===== src/rtl/instruction_fetch_dualpe.sv =====
`default_nettype none
// ============================================================================
// Module      : instruction_fetch_dualpe
// Description : Dual-PE instruction fetch. Two identical, independent
//               channels, each with a fetch PC, a 2-entry {pc, instr} queue
//               with valid/ready delivery, RUN/HALT control, redirect and a
//               saturating delivered-instruction counter.
// Revision    : 1.0 - initial release
// ============================================================================

// One fetch channel: fetch PC, 2-deep queue, RUN/HALT FSM, delivery counter.
module instruction_fetch_channel #(
    parameter logic [31:0] RESET_PC  = 32'h0000_0000,
    parameter logic [31:0] HALT_WORD = 32'h0000_0073
) (
    input  logic        clk,
    input  logic        rst,
    output logic [31:0] A,
    input  logic [31:0] RD,
    input  logic        redir_valid,
    input  logic [31:0] redir_pc,
    output logic [31:0] instr,
    output logic [31:0] pc,
    output logic        valid,
    input  logic        ready,
    output logic        halted,
    output logic [15:0] fcnt
);

    localparam logic [0:0]  S_RUN  = 1'b0;
    localparam logic [0:0]  S_HALT = 1'b1;
    localparam logic [15:0] c_fcnt_max = 16'hFFFF;

    logic [0:0]  r_state;
    logic [0:0]  w_state_nxt;
    logic        w_run;
    logic        w_halted;
    logic [31:0] r_fetch_pc;
    logic [1:0]  r_count;
    logic [31:0] r_pc0, r_pc1, r_in0, r_in1;
    logic [15:0] r_fcnt;
    logic        w_pop;
    logic        w_fetch;
    logic        w_is_halt;
    logic [1:0]  w_slot;
    logic [31:0] w_redir_target;

    // Head entry pops on handshake; a fetch needs RUN, no redirect, and a free
    // slot either already present or created by this cycle's pop.
    assign w_pop          = (r_count != 2'd0) && ready;
    assign w_fetch        = w_run && !redir_valid && ((r_count != 2'd2) || w_pop);
    assign w_is_halt      = (RD == HALT_WORD);
    assign w_slot         = r_count - {1'b0, w_pop};
    assign w_redir_target = redir_pc & ~32'h0000_0003;

    // FSM state register.
    always_ff @(posedge clk) begin
        if (rst) r_state <= S_RUN;
        else     r_state <= w_state_nxt;
    end

    // FSM next state: a fetched halt word stops fetch; a redirect resumes it.
    always_comb begin
        w_state_nxt = r_state;
        case (r_state)
            S_RUN:   if (w_fetch && w_is_halt) w_state_nxt = S_HALT;
            S_HALT:  if (redir_valid)          w_state_nxt = S_RUN;
            default: w_state_nxt = S_RUN;
        endcase
    end

    // FSM outputs.
    always_comb begin
        w_run    = (r_state == S_RUN);
        w_halted = (r_state == S_HALT);
    end

    // Fetch PC, queue storage and delivery counter.
    always_ff @(posedge clk) begin
        if (rst) begin
            r_fetch_pc <= RESET_PC;
            r_count    <= 2'd0;
            r_pc0      <= 32'h0;
            r_pc1      <= 32'h0;
            r_in0      <= 32'h0;
            r_in1      <= 32'h0;
            r_fcnt     <= 16'h0;
        end else begin
            if (w_pop && (r_fcnt != c_fcnt_max))
                r_fcnt <= r_fcnt + 16'd1;
            if (redir_valid) begin
                r_count    <= 2'd0;
                r_fetch_pc <= w_redir_target;
            end else begin
                r_count <= r_count - {1'b0, w_pop} + {1'b0, w_fetch};
                if (w_pop) begin
                    r_pc0 <= r_pc1;
                    r_in0 <= r_in1;
                end
                if (w_fetch) begin
                    // Push lands in the first slot free after any pop.
                    if (w_slot == 2'd0) begin
                        r_pc0 <= r_fetch_pc;
                        r_in0 <= RD;
                    end else begin
                        r_pc1 <= r_fetch_pc;
                        r_in1 <= RD;
                    end
                    // Halt word parks the PC on itself.
                    if (!w_is_halt)
                        r_fetch_pc <= r_fetch_pc + 32'd4;
                end
            end
        end
    end

    assign A      = r_fetch_pc;
    assign instr  = r_in0;
    assign pc     = r_pc0;
    assign valid  = (r_count != 2'd0);
    assign halted = w_halted;
    assign fcnt   = r_fcnt;

endmodule

module instruction_fetch_dualpe #(
    parameter logic [31:0] RESET_PC1 = 32'h0000_0000,
    parameter logic [31:0] RESET_PC2 = 32'h0000_0800,
    parameter logic [31:0] HALT_WORD = 32'h0000_0073
) (
    input  logic        clk,
    input  logic        rst,
    output logic [31:0] A1,
    output logic [31:0] A2,
    input  logic [31:0] RD1,
    input  logic [31:0] RD2,
    input  logic        redir1_valid,
    input  logic        redir2_valid,
    input  logic [31:0] redir1_pc,
    input  logic [31:0] redir2_pc,
    output logic [31:0] instr1,
    output logic [31:0] instr2,
    output logic [31:0] pc1,
    output logic [31:0] pc2,
    output logic        valid1,
    output logic        valid2,
    input  logic        ready1,
    input  logic        ready2,
    output logic        halted1,
    output logic        halted2,
    output logic [15:0] fcnt1,
    output logic [15:0] fcnt2
);

    instruction_fetch_channel #(.RESET_PC(RESET_PC1), .HALT_WORD(HALT_WORD)) u_ch1 (
        .clk(clk), .rst(rst), .A(A1), .RD(RD1),
        .redir_valid(redir1_valid), .redir_pc(redir1_pc),
        .instr(instr1), .pc(pc1), .valid(valid1), .ready(ready1),
        .halted(halted1), .fcnt(fcnt1)
    );

    instruction_fetch_channel #(.RESET_PC(RESET_PC2), .HALT_WORD(HALT_WORD)) u_ch2 (
        .clk(clk), .rst(rst), .A(A2), .RD(RD2),
        .redir_valid(redir2_valid), .redir_pc(redir2_pc),
        .instr(instr2), .pc(pc2), .valid(valid2), .ready(ready2),
        .halted(halted2), .fcnt(fcnt2)
    );

endmodule
`default_nettype wire


===== config.mk =====
export PLATFORM = asap7
export DESIGN_NAME = instruction_fetch_dualpe
export DESIGN_NICKNAME = d
export VERILOG_FILES = /design/src/rtl/instruction_fetch_dualpe.sv
export SDC_FILE = /design/constraint.sdc
export NUM_CORES = 1
export LEC_CHECK = 0
export ABC_AREA = 1
export BUFFER_PORTS_ARGS = -buffer_cell BUFx2_ASAP7_75t_R
export CAP_MARGIN = 40
export CORE_AREA = 1.5 1.5 24.3 24.5
export CORNER = WC
export DETAILED_ROUTE_END_ITERATION = 8
export DIE_AREA = 0 0 25.8 26
export PLACE_DENSITY = 0.79
export RECOVER_POWER = 25
export SLEW_MARGIN = 20
export SYNTH_ARGS = -nofsm -noshare
export SYNTH_HDL_FRONTEND = slang
export SYNTH_SLANG_ARGS = --single-unit

===== constraint.sdc =====
# times in ps, capacitances in fF
create_clock -name clk -period 560 [get_ports clk]
set_clock_uncertainty 20 [all_clocks]
set_input_delay 56 -clock clk [delete_from_list [all_inputs] [get_ports clk]]
set_output_delay 56 -clock clk [all_outputs]
set_load 2 [all_outputs]

Word level (Yosys, flattened, before mapping)
Cells that the tools add are included. Widths: inputs -> output; s select.

Eq/ne operators: 8. Mux-type cells: 24. Reductions and logical operators: 28. Bitwise logic cells: 8. Add/subtract/negate cells: 8.

Operator list (count): $mux 32 (18); $add 32x3->32 const B (2); $eq 32x7->1 const B (2); $add 16x1->16 const B (2); $ne 16x16->1 const B (2); $logic_and 1x1->1 (10); $ne 2x2->1 const B (4); $not 1->1 (8); $reduce_and 2->1 (4); $reduce_bool 2->1 (4); $reduce_and 3->1 (2); $add 2x1->2 (2); $logic_not 2->1 (2); $mux 1 (4); $pmux 1 s2 (2); $reduce_or 2->1 (2); $sub 2x1->2 (2); $logic_not 1->1 (2); $logic_or 1x1->1 (2).

Register bits: 358. Input bits: 134.

Logic depth before layout (Yosys ltp)
Depth after elaboration: 7. Depth in mapped cells: 10.

Modules after synthesis
From an unflattened synthesis, not the netlist that was laid out.

Cells, all modules: 2459. Area, all modules: 298.977 um2.

By module, submodules not included: instruction_fetch_channel at u_ch1 (sequential area each 51.030 um2, cells an instance 1218, area each 151.093 um2, times used 1); instruction_fetch_channel at u_ch2 (sequential area each 51.030 um2, cells an instance 1241, area each 147.885 um2, times used 1).

Worst setup path after synthesis
Ideal clock, no wire load.

Path kind: flip-flop to flip-flop. From: register u_ch2.r_count[0]. To: register u_ch2.r_pc1[19]. Setup slack: 79.6 ps. Library setup time: 27.6 ps. Stages on the path, launching flop included: 10. Clock period less this slack: 480.4 ps. Arrival: 432.8 ps. Path buffers: 3. Cells stage by stage: DFFHQNx1 > INVx2 > OR3x1 > NAND2x2 > INVx1 > NAND2x2 > BUFx3 > BUFx3 > OA211x2 > BUFx2.

Word-level cells in the longest chain between the ends: 6. Elaborated cells on any way between the ends: 9. Those cells by class: add/sub: 1; eq/ne: 1; bitwise: 1; reduce/logical: 6.

RTL lines: start: declaration (line 39) `logic [1:0] r_count;`; start signal: assignment (line 95) `r_count <= r_count - {1'b0, w_pop} + {1'b0, w_fetch};`; $reduce_bool 2->1 (line 50) `assign w_pop = (r_count != 2'd0) && ready;`; $logic_and 1x1->1 (line 50); $sub 2x1->2 (line 53) `assign w_slot = r_count - {1'b0, w_pop};`; $logic_not 2->1 (line 102) `if (w_slot == 2'd0) begin`; $not 1->1 (no source line); $reduce_and 3->1 (no source line) (*); end signal: assignment (line 106) `r_pc1 <= r_fetch_pc;`; end: declaration (line 40) `logic [31:0] r_pc0, r_pc1, r_in0, r_in1;`.

Every way passes the cells marked *; elsewhere a longest branch is shown, timed or not. A chain may end at the register's enable or synchronous reset.

Worst setup path after layout
From: register u_ch2.r_count[0]. To: register u_ch2.r_in0[20] (netlist: u_ch2.instr[20]).

Word-level cells in the longest chain between the ends: 6. Elaborated cells on any way between the ends: 10. Those cells by class: add/sub: 1; eq/ne: 1; mux: 3; reduce/logical: 5.

RTL lines: $reduce_bool 2->1 (line 50); $logic_and 1x1->1 (line 50); $sub 2x1->2 (line 53); $logic_not 2->1 (line 102); $mux 32 (line 102); $mux 32 (*) (line 100) `if (w_fetch) begin`; end signal: assignment (line 98) `r_in0 <= r_in1;`; end: declaration (line 40).

Marked as above.

==> metrics.yaml <==
finalSetupViolCount: 0
htree_levels: 1
antenna_cells: 0
r2r-end: "u_ch2.instr[20]"
worstSkewPairLatency_ps: 130
synth_most_common_cell: "DFFHQNx1"
root_buffer: "BUFx8"
worstRegToRegCells: 9
clock_path_buffers: 3
relSlewSlack_pct: 31.2
min_from: "RD1[25]"
r2r_slack_ps: 26
crit_arrival_ps: 614
cts_buffers: 21
post-cts-setup-buffers: 0
synth_async_sr_flop_share_pct: 0
start_util_pct: 57.7
yosysTopAreaCellShare_pct: 34.2
synthTopCellsByCount: "DFFHQNx1 (350), NAND2x1 (348), NOR2x1 (301), INVx1 (295), BUFx2 (256)"
synthFlopType: "DFFHQNx1"
status: "finished clean"
clock.fmax_ghz: 1.87
cts_tree: "done"
rsz0062_at_grt: "no"
final_util_pct: 65.8
drv_slew: 0
min_period_ps: 534
drcViolationCount: 0
worst-setup-path-type: "flop to flop"
synthDistinctLibCells: 31
r2r_start: "u_ch2.r_count[0]"
min_path_type: "input port to flop"
gp_congestion: 0.569
clk_pin_slew_ps: 24
gr-total-overflow: 0
dr_total_vias: 22100
ys_ff_latch: 350
placementRows: 84
nets: 3013
synth_cells: 2463
yosys-top-cells-area: "DFFHQNx1 (34%), NAND2x1 (10%), NOR2x1 (8.8%)"
chipWidth_um: 25.8
whs_ps: 4.91
finalHoldViolCount: 0
worstPathMaxFanout: 20
wirelength_um: 6860
ys_seq_area_share_pct: 34.2
finalSetupTns_ps: 0
p_leak_nw: 4060
synth_area_um2: 298
grt_max_degree: 75
drive_gt1_share_pct: 36.1
maxCapViolations: 0
wl_per_cell_um: 2.24
viasPerCell: 7.23
track_usage_pct: 11.9
powerDensity_nw_per_um2: 4060
hold_depth: 5
cp.required_ps: 640
yosys.area.top_type: "DFFHQNx1"
detailed_place_hpwl_um: 4830
dr.pass1.iters: 5
grt_pass1_wl_um: 10700
core_area_um2: 517
crit_path_end_kind: "flop"
syn2layout_area_growth_pct: 14.1
drtAntennaViolNets: 0
fin_crit_sh_pct: 95.3
drtIter0Drc: 503
worstSetupStartpointType: "flop"
worstMarginPinSlew_ps: 220
die-area_um2: 671
pin_count: 362
ir_drop_uv: 2300
yosys_warnings: 1
avgSynthCellArea_um2: 0.121
first_global_vias: 20800
cts_sinks: 350
port_buffers: 353
hold_end: "u_ch1.instr[25]"
fp.dieH_um: 26
-- critical path, stage by stage, from the launching register on --
cell      delay [ps]
DFFHQNx1          98
INVx2             27
OR3x1             61
NAND2x2           37
NOR2x1            42
INVx3             55
BUFx4f            69
OAI21x1           25
BUFx2             38
OAI22x1           21
-- worst max-delay path by stage --
stage / cells after the start / startpoint / to / slack (ps)
final: 9 / u_ch2.r_count[0] / u_ch2.instr[20] / 26
after detailed placement: 7 / redir2_valid / u_ch2.A[16] / 21
after global placement: 7 / redir2_valid / u_ch2.A[16] / 31
after floorplan: 9 / u_ch2.r_count[0] / u_ch2.r_pc1[19] / 80
after CTS: 9 / u_ch2.r_count[0] / u_ch2.instr[27] / 22
after global routing: 9 / u_ch2.r_count[0] / u_ch2.instr[20] / 7
-- cell type report --
class                   instances  area (µm²)
clock buffers                  31        8.18
clock inverters                 3       0.321
fillers                      2465         177
inverters                     300        13.3
multi-input cells            1520         160
flip-flops and latches        350         102
well taps                     168        4.90
tie cells                       4       0.175
repair buffers                682        51.1
-- where the power goes --
group	internal (mW)	switching (mW)	total, mW
sequential	0.628	0.0261	0.655
combinational	0.123	0.152	0.277
clock	0.242	0.206	0.448
total	0.993	0.384	1.38
-- timing repair --
item                                   CTS  global route
endpoints found under the hold margin  200             0
hold buffers                           278             0
resized for setup                        0             1
setup endpoints to repair                0             7
-- registers in the layout (all words and copies together), names as in the netlist --
register / count
u_ch1.instr: 32
u_ch1.pc: 32
u_ch1.r_in1: 32
u_ch2.instr: 32
u_ch2.pc: 32
u_ch2.r_in1: 32
u_ch1.A: 30
u_ch1.r_pc1: 30
u_ch2.A: 30
u_ch2.r_pc1: 30
u_ch1.fcnt: 16
u_ch2.fcnt: 16
u_ch1.r_count: 2
u_ch2.r_count: 2
u_ch1.halted: 1
u_ch2.halted: 1
-- layout by cell type, fill, tap and decap left out, types with 4 or more instances in the layout --
master and n:
AND2x2 79, AND3x1 31, AO21x1 118, AOI211x1 63
AOI21x1 139, AOI22x1 8, BUFx10 5, BUFx16f 18
BUFx2 647, BUFx3 16, BUFx4f 4, BUFx5 9
BUFx6f 9, BUFx8 4, DFFHQNx1 350, INVx1 294
NAND2x1 348, NAND2x2 4, NAND3x1 18, NOR2x1 301
NOR3x1 68, OA211x2 146, OA21x2 59, OAI21x1 58
OAI22x1 27, OR3x1 16, TIELOx1 4, XOR2x2 30
-- per-layer routing --
metal,vias up,wire [µm],global-route usage [%]
M7,-,0,0
M5,2,231,2.36
M2,11800,2420,26.8
M4,244,802,3.06
M3,1454,3410,25.4
M1,8634,-,-
M6,0,0,0
-- logic make-up (layout without fill, tap and decap cells) --
| logic type | after synthesis | in the layout | synth area share (%) |
|---|---|---|---|
| DFF | 350 | 350 | 34.2 |
| and+or+nand+nor | 872 | 872 | 27.8 |
| other | 1 | 4 | 0.0147 |
| AOI/OAI and AO/OA | 618 | 618 | 24.3 |
| buffers and inverters | 592 | 1016 | 12.0 |
| xor gates and xnor gates | 30 | 30 | 1.61 |
-- per-stage QoR --
stage | instances | area [µm²] | setup slack, ps | power, mW
floorplan | 2466 | 298 | 79.6 | 0.870
global placement | 2746 | 311 | 31.3 | 0.920
detailed placement | 2746 | 311 | 21.3 | 0.922
CTS | 3058 | 340 | 22.2 | 1.38
global route | 3058 | 340 | 7.12 | 1.41
finish | 3058 | 340 | 26.0 | 1.38
No activity file was read; power rests on OpenSTA's default activity.
